[src/rtl/fetch_unit.sv]
// ============================================================================
// Module   : fetch_unit
// Purpose  : Program counter and branch-resolution stage. Drives the
//            instruction ROM address, resolves je/jne against three saved
//            target registers and the zero flag, sequences Start/Done and
//            counts executed cycles.
// Revision : 1.0 - initial release
// ============================================================================
`default_nettype none

module fetch_unit #(
    parameter int PC_W       = 10,
    parameter int START_ADDR = 0,
    parameter int CNT_W      = 16
) (
    input  logic             Clk,
    input  logic             Reset,
    input  logic             Start,
    input  logic             Ack,
    input  logic             JumpEqual,
    input  logic             JumpNotEqual,
    input  logic             OffsetEn,
    input  logic [1:0]       PCRegSelect,
    input  logic [7:0]       OffsetIn,
    input  logic             ZeroIn,
    input  logic             FlagWe,
    output logic [PC_W-1:0]  ProgAddr,
    output logic             Running,
    output logic             Done,
    output logic             ZeroFlag,
    output logic [CNT_W-1:0] CycleCount
);

    typedef enum logic [1:0] {
        ST_IDLE = 2'd0,
        ST_RUN  = 2'd1,
        ST_DONE = 2'd2
    } state_t;

    localparam logic [PC_W-1:0] C_START = PC_W'(START_ADDR);

    state_t           state_q, state_d;
    logic [PC_W-1:0]  pc_q, pc_d;
    logic [PC_W-1:0]  pcreg_q [1:3];
    logic [PC_W-1:0]  pcreg_d [1:3];
    logic             zero_q, zero_d;
    logic [CNT_W-1:0] cnt_q, cnt_d;
    logic             running_q, done_q;

    logic [PC_W-1:0]  pc_inc;
    logic [PC_W-1:0]  pc_off;
    logic [PC_W-1:0]  sel_target;
    logic             sel_nz;
    logic             do_save;

    // Address arithmetic; the offset is sign-extended and both sums wrap
    // naturally at PC_W bits.
    assign pc_inc = pc_q + PC_W'(1);
    assign pc_off = pc_q + {{(PC_W-8){OffsetIn[7]}}, OffsetIn};
    assign sel_nz = (PCRegSelect != 2'b00);

    // Saves only fire when no jump shares the cycle; a jump wins.
    assign do_save = sel_nz && !JumpEqual && !JumpNotEqual;

    // Target selection from the saved-PC bank (sel=00 never used as a target).
    always_comb begin
        sel_target = pcreg_q[1];
        case (PCRegSelect)
            2'b10:   sel_target = pcreg_q[2];
            2'b11:   sel_target = pcreg_q[3];
            default: sel_target = pcreg_q[1];
        endcase
    end

    // Next-state computation for FSM, PC, saved targets, flag and counter.
    always_comb begin
        state_d = state_q;
        pc_d    = pc_q;
        zero_d  = zero_q;
        cnt_d   = cnt_q;
        for (int i = 1; i <= 3; i++) begin
            pcreg_d[i] = pcreg_q[i];
        end

        case (state_q)
            ST_RUN: begin
                // Every RUN cycle counts, including the halting one.
                if (!(&cnt_q)) begin
                    cnt_d = cnt_q + CNT_W'(1);
                end
                if (Ack) begin
                    state_d = ST_DONE;
                end else begin
                    // Branches see the flag as it stood before this edge.
                    if (JumpEqual && sel_nz) begin
                        pc_d = zero_q ? sel_target : pc_inc;
                    end else if (JumpNotEqual && sel_nz) begin
                        pc_d = zero_q ? pc_inc : sel_target;
                    end else begin
                        pc_d = pc_inc;
                    end

                    for (int i = 1; i <= 3; i++) begin
                        if (do_save && (PCRegSelect == 2'(i))) begin
                            pcreg_d[i] = OffsetEn ? pc_off : pc_inc;
                        end
                    end

                    if (FlagWe) begin
                        zero_d = ZeroIn;
                    end
                end
            end
            default: begin
                // IDLE and DONE: only Start has any effect; PCregs survive.
                if (Start) begin
                    state_d = ST_RUN;
                    pc_d    = C_START;
                    zero_d  = 1'b0;
                    cnt_d   = '0;
                end
            end
        endcase
    end

    // State register with registered Running/Done decodes.
    always_ff @(posedge Clk or negedge Reset) begin
        if (!Reset) begin
            state_q   <= ST_IDLE;
            pc_q      <= '0;
            zero_q    <= 1'b0;
            cnt_q     <= '0;
            running_q <= 1'b0;
            done_q    <= 1'b0;
            for (int i = 1; i <= 3; i++) begin
                pcreg_q[i] <= '0;
            end
        end else begin
            state_q   <= state_d;
            pc_q      <= pc_d;
            zero_q    <= zero_d;
            cnt_q     <= cnt_d;
            running_q <= (state_d == ST_RUN);
            done_q    <= (state_d == ST_DONE);
            for (int i = 1; i <= 3; i++) begin
                pcreg_q[i] <= pcreg_d[i];
            end
        end
    end

    assign ProgAddr   = pc_q;
    assign Running    = running_q;
    assign Done       = done_q;
    assign ZeroFlag   = zero_q;
    assign CycleCount = cnt_q;

endmodule

`default_nettype wire

[config.mk]
export PLATFORM = ihp-sg13g2
export DESIGN_NAME = fetch_unit
export DESIGN_NICKNAME = d
export VERILOG_FILES = /design/src/rtl/fetch_unit.sv
export SDC_FILE = /design/constraint.sdc
export NUM_CORES = 1
export LEC_CHECK = 0
export ABC_AREA = 0
export BUFFER_PORTS_ARGS = -buffer_cell sg13g2_buf_2
export CORE_UTILIZATION = 35
export DETAILED_ROUTE_END_ITERATION = 10
export PLACE_DENSITY = 0.59
export SYNTH_ARGS = -nofsm -noshare
export SYNTH_HDL_FRONTEND = slang
export SYNTH_SLANG_ARGS = --single-unit
[constraint.sdc]
create_clock -name Clk -period 1.5 [get_ports Clk]
set_input_delay 0.075 -clock Clk [delete_from_list [all_inputs] [get_ports Clk]]
set_output_delay 0.075 -clock Clk [all_outputs]
set_load 0.1 [all_outputs]
## Yosys cells after proc, flatten, opt, wreduce, memory -nomap -nowiden

Index checks and enable logic that the tools add are counted.

- Register bits: 61
- Bits of input ports: 19
- Word-level logic and storage cells: 59

- $add $sub $neg: 3
- Equal/unequal tests: 9
- Multiplexer cells: 19
- Bitwise logic cells: 1
- Reduce and logical (&&, ||, !) cells: 18

Operators by type and width:

| cell | number |
|---|---|
| $mux 10 | 8 |
| $mux 16 | 3 |
| $pmux 10 s2 | 1 |
| $add 16x1->16 const B | 1 |
| $reduce_and 16->1 | 1 |
| $reduce_and 3->1 | 4 |
| $add 10x1->10 const B | 1 |
| $add 10x10->10 | 1 |
| $logic_and 1x1->1 | 7 |
| $eq 2x1->1 const B | 3 |
| $eq 2x2->1 const B | 3 |
| $mux 2 | 3 |
| $ne 2x2->1 const B | 3 |
| $mux 1 | 4 |
| $reduce_and 2->1 | 2 |
| $reduce_bool 2->1 | 2 |
| $logic_not 1->1 | 2 |
| $not 1->1 | 1 |

## Depth between registers and ports, before layout

Gate-level depths: netlist (run 1).

- Word-level depth: 7
- Gate-level depth with buffers: 10

## Least setup slack after synthesis (run 1)

No wires, ideal clock.

- Path kind: flip-flop to flip-flop
- Start: register pc_q[1] (netlist: ProgAddr[1])
- End: register pcreg_q[27] (netlist name)
- Setup time: 0.132 ns
- Arrival time: 1.682 ns
- Slack: -0.315 ns
- Stages on the path, launching flop included: 10
- Clock period less this slack: 1.815 ns
- Cell sequence: dfrbpq_1 > buf_4 > nor2_1 > or2_1 > a221oi_1 > o21ai_1 > a221oi_1 > buf_2 > or4_1 > nand4_1

- Word-level cells in the longest chain between the ends: 2

Ends and longest elaborated chain:

| what | RTL line | source |
|---|---|---|
| start: declaration | 43 | `logic [PC_W-1:0] pc_q, pc_d;` |
| start signal: assignment | 140 | `pc_q <= pc_d;` |
| $add 10x1->10 or $add 10x10->10 (tied branches) | 58, 59 |  |
| $mux 10 * | 105 | `pcreg_d[i] = OffsetEn ? pc_off : pc_inc;` |
| end signal: indexed assignment | 146 | `pcreg_q[i] <= pcreg_d[i];` |
| end: declaration | 44 | `logic [PC_W-1:0] pcreg_q [1:3];` |

Mark *: on every way between the ends. The rest lies on a longest branch, timed or not.
A chain may end at the register's enable or synchronous reset.

## Worst setup path after layout (run 1)

- Start: register pc_q[0] (netlist: ProgAddr[0])
- End: register pcreg_q[17] (netlist name)

The elaborated chain is that of the path after synthesis.

==> impl_results.md, run 1 <==
- Outcome: finished with violations
- Failing checks: fanout limit
- Most frequent cell after synthesis: nor2_1
- H-tree depth: 4
- Sink Count: 61
- Core ar.: 0.0209 mm²
- Crit Path Class: flop to flop
- Num CTS Buffers: 17
- CTS clk-pin slew, worst paths: 0.03 ns
- Main synth FF type: dfrbpq_1
- Buffers on Ports: 47
- Cell count after synthesis: 526
- Slew HR: 88.4%
- Max_cap viols: 0
- Synth area leaders: dfrbpq_1 (40%), nor2_1 (6.5%), o21ai_1 (6.1%), nand2_1 (5.4%), a21oi_1 (4.8%)
- Initial antenna violation count: 0
- Clock root cell: buf_8
- Max stage delay on crit path: 0.28 ns
- Nets: 647
- Fill cells: 1293
- Antenna diodes: 0
- Syn Area/Cell: 14.1 µm²
- Area growth syn-to-layout: 20.6%
- Vias per Instance: 6.23
- Yosys warns: 1
- CP Launch Type: flop
- Power Dens Cells: 776 mW/mm²
- Synth Cell Area: 0.00743 mm²
- Slowest CP cell: or4_2
- Clk_skew: 0.0135 ns
- Post-synthesis sequential area ratio: 40.2%
- Synth top area share: 40.2%
- Vias: 3990
- CP cell instances: a22oi_1 > or2_1 > a221oi_1 > buf_2 > or4_2 > a21oi_2 > buf_1 > or4_1 > nand4_1
- Final Hold Vio Count: 0
- Area leader, netlist: dfrbpq_1
- # DRC: 0
- Total die area: 0.0327 mm²
- Worst min-delay path class: input port to flop
- Net Count, Synth: 545
- Die height: 181 µm
- Slew @ Worst Pin: 0.292 ns
- WL final: 16100 µm
- CP Max Fanout: 6
- GRT Metal3 Usage: 11.1%
- Wire per inst: 25.2 µm
- Max-fanout violation count: 1
- R2R Setup Slk: 0.06 ns
- Min Clock Period, post-route: 1.44 ns
- Vias in the first global route: 3947
- CP Capture Type: flop
- Max-slew violations: 0
- Period utilization: 96.2%
- Top cells by count, synth: nor2_1 (67), dfrbpq_1 (61), nand2_1 (55)
- Metal2 GRT Util: 16.5%
- Post-DP HPWL: 12500 µm
- Post-Place Worst Slack: 0.0446 ns
- CP arrival: 1.59 ns
- Unrepaired setup endpoints after global routing: yes
- Global-route wire length before repair: 25500 µm
- Largest net degree at the start of global routing: 17
- Most used routing layer in global routing: Metal2
- Tot Pwr: 6.96 mW
- Die W: 181 µm
- Row count: 38
- Critical Path RT: 1.65 ns
- Total GRT Usage: 6.75%
- Delay-heaviest family, CP: simple AND/OR/NAND/NOR gates
- Final TNS setup: 0 ns
- Max Root-Sink Buffers: 2
- Initial DRC count: 243
- Buf+Inv Stages, Crit Path: 2
- Endpoints failing setup: 0
- DR pass1 iterations: 4
- Worst vdd rail ir drop: 8880 µV
- Initial Util: 35.6%
- Setup ws final: 0.0565 ns
- Metal4 Usage GRT: 0%
- Share of post-route cells with drive strength above 1: 16.7%
- Final estimated routing congestion in global placement: 0.491
- N_taps: 0
- Synth unique cells: 34
- TritonCTS clock tree: done
- Maximum clock frequency: 693 MHz
- ANT nets after route: 0
- Worst-Skew Late Latency: 0.30 ns
- Gr ovfl total: 0
- Io pins: 48
- LEAKAGE: 799 nW
- Register bit total from synthesis: 61
==> report_power, final <==
part           internal (mW)  total [mW]  switching [mW]
logic                  0.530        1.64            1.11
clock network           1.68        2.31           0.629
registers               2.83        3.01           0.180
==> through the flow <==
| stage | instances | util, % | hold WS [ns] | area, µm² |
|---|---|---|---|---|
| floorplan | 526 | - | 0.157 | 7520 |
| global placement | 597 | 38.2 | 0.269 | 7980 |
| detailed placement | 597 | 38.2 | 0.266 | 7980 |
| CTS | 631 | 42.5 | 0.00643 | 8870 |
| global route | 640 | 42.9 | 0.00895 | 8960 |
| finish | 640 | 42.9 | 0.0293 | 8960 |
==> logic make-up (layout without fill, tap and decap cells) <==
kind of cell / Yosys count / after routing / synth area share [%]
compound gates: 118 / 118 / 15.8
xor+xnor: 17 / 17 / 3.32
simple gates: 253 / 253 / 29.6
flops: 61 / 61 / 40.2
buf+inv: 64 / 178 / 7.77
mux: 13 / 13 / 3.22
==> cell type report <==
type                            count  area, µm²  share of cell area (%)
Timing Repair Buffer              130       1120                    12.6
Clock buffer                       28        829                    9.25
Inverter                           17       92.5                    1.03
Sequential cell                    61       3020                    33.7
Clock inverter                      3       16.3                   0.182
Multi-Input combinational cell    401       3880                    43.2
==> repair_timing <==
action,in CTS,in global routing
gates resized for setup,0,4
setup buffers,0,8
endpoints found under the setup margin,0,9
hold endpoints to repair,3,1
hold buffers,3,1
==> layout by cell type (no fill, tap or decap), drive strengths merged <==
cell type / count
xor2: 8
o21ai: 50
nor2b: 20
a22oi: 10
xnor2: 9
and3: 5
nor2: 68
dfrbpq: 61
nand4: 16
nand2: 55
and4: 2
a221oi: 9
or3: 3
and2: 6
nand2b: 10
nand3: 35
or2: 6
nor4: 5
dlygate4sd3: 4
buf: 154
nor3: 14
inv: 20
or4: 8
mux2: 13
a21o: 8
a21oi: 41
==> flip-flops by register name (all words and copies together), names as in the netlist <==
signal / flops
ZeroFlag: 1
CycleCount: 16
Done: 1
ProgAddr: 10
Running: 1
state_q: 2
pcreg_q: 30
==> final timing paths <==
path,startpoint,to,cells after the start
worst max-delay path,ProgAddr[0],pcreg_q[17],9
worst min register to register,pcreg_q[21],pcreg_q[21],2
worst min-delay path,FlagWe,ZeroFlag,3
min in group asynchronous,Reset,ProgAddr[7],2
worst max register to register,ProgAddr[0],pcreg_q[17],9
max in group asynchronous,Reset,ProgAddr[1],4
==> worst reg2reg max path, stage delays in order (launching register included) <==
cell      delay, ns
dfrbpq_2       0.19
a22oi_1        0.11
or2_1          0.11
a221oi_1       0.07
buf_2          0.12
or4_2          0.28
a21oi_2        0.15
buf_1          0.10
or4_1          0.07
nand4_1        0.11
==> metal layers <==
metal / part of all wire, % / routed length (µm)
Metal2: 52 / 8360
Metal3: 46 / 7430
Metal4: 2.1 / 340
Metal5: 0.019 / 3
Power figures use the tool's default switching activity.
==> run 2: changes to the inputs <==
- PLACE_DENSITY: 0.59 -> 0.55
==> impl_results.md, run 2 (synthesis gave the netlist of run 1 again) <==
- Slew HR: 89.6% (+1.3 points)
- Antenna diodes: 0 (unchanged)
- Buffers on Ports: 47 (unchanged)
- Max Root-Sink Buffers: 2 (unchanged)
- Initial Util: 35.6% (unchanged)
- Most flop-heavy register: pcreg_q
- Endpoints failing setup: 0 (unchanged)
- Io pins: 48 (unchanged)
- Comb power frac: 23.6% (about the same)
- CTS clk-pin slew, worst paths: 0.03 ns (about the same)
- Initial antenna violation count: 0 (unchanged)
- Initial DRC count: 263 (+8.2%)
- Nets: 647 (unchanged)
- Wire per inst: 26.0 µm (+3.2%)
- Commonest cells after routing, fill and taps aside: buf_1 (73), nor2_1 (65), buf_2 (62)
- CP Launch Type: flop
- N_taps: 0 (unchanged)
- Maximum clock frequency: 705 MHz (+1.8%)
- Die height: 181 µm (unchanged)
- Area after DPL: 0.00795 mm² (-0.41%)
- DR pass1 iterations: 4 (unchanged)
- Internal: 5.06 mW (+0.41%)
- Vias per Instance: 6.27 (+0.54%)
- Fill cells: 1287 (-0.46%)
- Max-fanout violation count: 1 (unchanged)
- Area growth syn-to-layout: 20.6% (about the same)
- Setup ws final: 0.0822 ns (+0.0256 ns)
- Slew @ Worst Pin: 0.260 ns (-0.0317 ns)
- Vias: 4018 (+0.70%)
- Die W: 181 µm (unchanged)
- Total die area: 0.0327 mm² (unchanged)
- Most common cell after layout, fill and taps aside: buf_1
- Worst min-delay path class: input port to flop
- CP Capture Type: flop
- Total GRT Usage: 6.91% (+0.17 points)
- Period utilization: 94.5% (-1.7 points)
- Final TNS setup: 0 ns (unchanged)
- Max_cap viols: 0 (unchanged)
- Switching share of total power: 27.8% (+0.25 points)
- Clk_skew: 0.00565 ns (-0.00781 ns)
- Min Clock Period, post-route: 1.42 ns (-0.0256 ns)
- Clk pwr share: 33.4% (+0.2 points)
- Clock root cell: buf_8
- WL final: 16700 µm (+3.4%)
- Post-layout util: 42.9% (about the same)
- Vias in the first global route: 3977 (+0.76%)
- Worst vdd rail ir drop: 7080 µV (-20%)
- Gr ovfl total: 0 (unchanged)
- Layout Cell Area excl Fill: 0.00896 mm² (about the same)
- Post-DP HPWL: 12700 µm (+1.7%)
- Num CTS Buffers: 17 (unchanged)
- Placed insts: 597 (unchanged)
- ANT nets after route: 0 (unchanged)
- Final Non-Filler Cells: 641 (+0.16%)
- Global-route wire length before repair: 26200 µm (+2.7%)
- Sink Count: 61 (unchanged)
- Failing checks: fanout limit
- Unrepaired setup endpoints after global routing: yes
- Core ar.: 0.0209 mm² (unchanged)
- LEAKAGE: 800 nW (+0.12%)
- Outcome: finished with violations
- Critical Path RT: 1.65 ns (about the same)
- Part of the power in registers: 42.9% (-0.3 points)
- Max-slew violations: 0 (unchanged)
- TritonCTS clock tree: done
- P_sw: 1.95 mW (+1.7%)
- Row count: 38 (unchanged)
- Final Hold Vio Count: 0 (unchanged)
- H-tree depth: 4 (unchanged)
- Largest net degree at the start of global routing: 17 (unchanged)
- CP Max Fanout: 6 (unchanged)
- # DRC: 0 (unchanged)
- Final estimated routing congestion in global placement: 0.466 (-5.1%)
- Share of post-route cells with drive strength above 1: 17.6% (+0.91 points)
- Largest register FFs: 30 (unchanged)
- Crit Path Class: flop to flop
- Worst-Skew Late Latency: 0.29 ns (about the same)
- Post-Place Worst Slack: -0.0311 ns (-0.0757 ns)
- Power Dens Cells: 782 mW/mm² (+0.79%)
- CP arrival: 1.57 ns (-0.02 ns)
[run 2: per-stage QoR]
step,hold slack [ns],total power [mW]
floorplan,0.157,4.25
global placement,0.265,4.62
detailed placement,0.274,4.64
CTS,0.0207,7.01
global route,0.0238,7.28
finish,0.0410,7.01
[run 2: cell type report]
class	count	area (µm²)	share of cell area, %
clock buffers	29	836	9.34
multi-input cells	401	3880	43.3
flip-flops and latches	61	3020	33.8
inverters	17	92.5	1.03
clock inverters	3	16.3	0.182
repair buffers	130	1110	12.4
[run 2: worst paths after layout]
check                            startpoint     endpoint  slack [ns]  cells past startpoint
worst max-delay path            ProgAddr[1]  pcreg_q[17]        0.08                      8
max in group asynchronous             Reset  pcreg_q[15]        0.66                      4
worst min-delay path                 FlagWe     ZeroFlag        0.04                      3
min in group asynchronous             Reset  pcreg_q[19]        0.35                      2
worst min register to register  pcreg_q[21]  pcreg_q[21]        0.29                      2
worst max register to register  ProgAddr[1]  pcreg_q[17]        0.08                      8
[run 2: timing repair]
item | 4_1_cts | 5_1_grt
hold buffers | 4 | 0
hold endpoints to repair | 6 | 0
resized for setup | 0 | 12
pin swaps | 1 | 19
setup endpoints to repair | 3 | 17
setup buffers | 1 | 7
[run 2: per-layer routing]
metal | global-route usage [%] | routed length [µm] | vias to the layer above
Metal3 | 10.6 | 7130 | 97
Metal1 | - | - | 2084
Metal2 | 17.8 | 9140 | 1835
Metal4 | 0 | 391 | 2
Metal5 | 0 | 13 | -
[run 2: worst max-delay path: stages (launching register included)]
cell,delay [ns]
dfrbpq_2,0.20
a22oi_1,0.09
o21ai_1,0.15
nand3_1,0.13
a221oi_1,0.15
buf_2,0.15
a21oi_2,0.11
a221oi_1,0.19
nand4_1,0.11
[run 2: power by group through the flow]
stage	sequential (mW)	combinational (mW)	clock (mW)
after floorplan	3.38	0.867	0
after global placement	3.03	1.59	0
after detailed placement	3.03	1.61	0
after CTS	3.02	1.63	2.37
after global routing	3.05	1.80	2.43
final	3.01	1.66	2.34
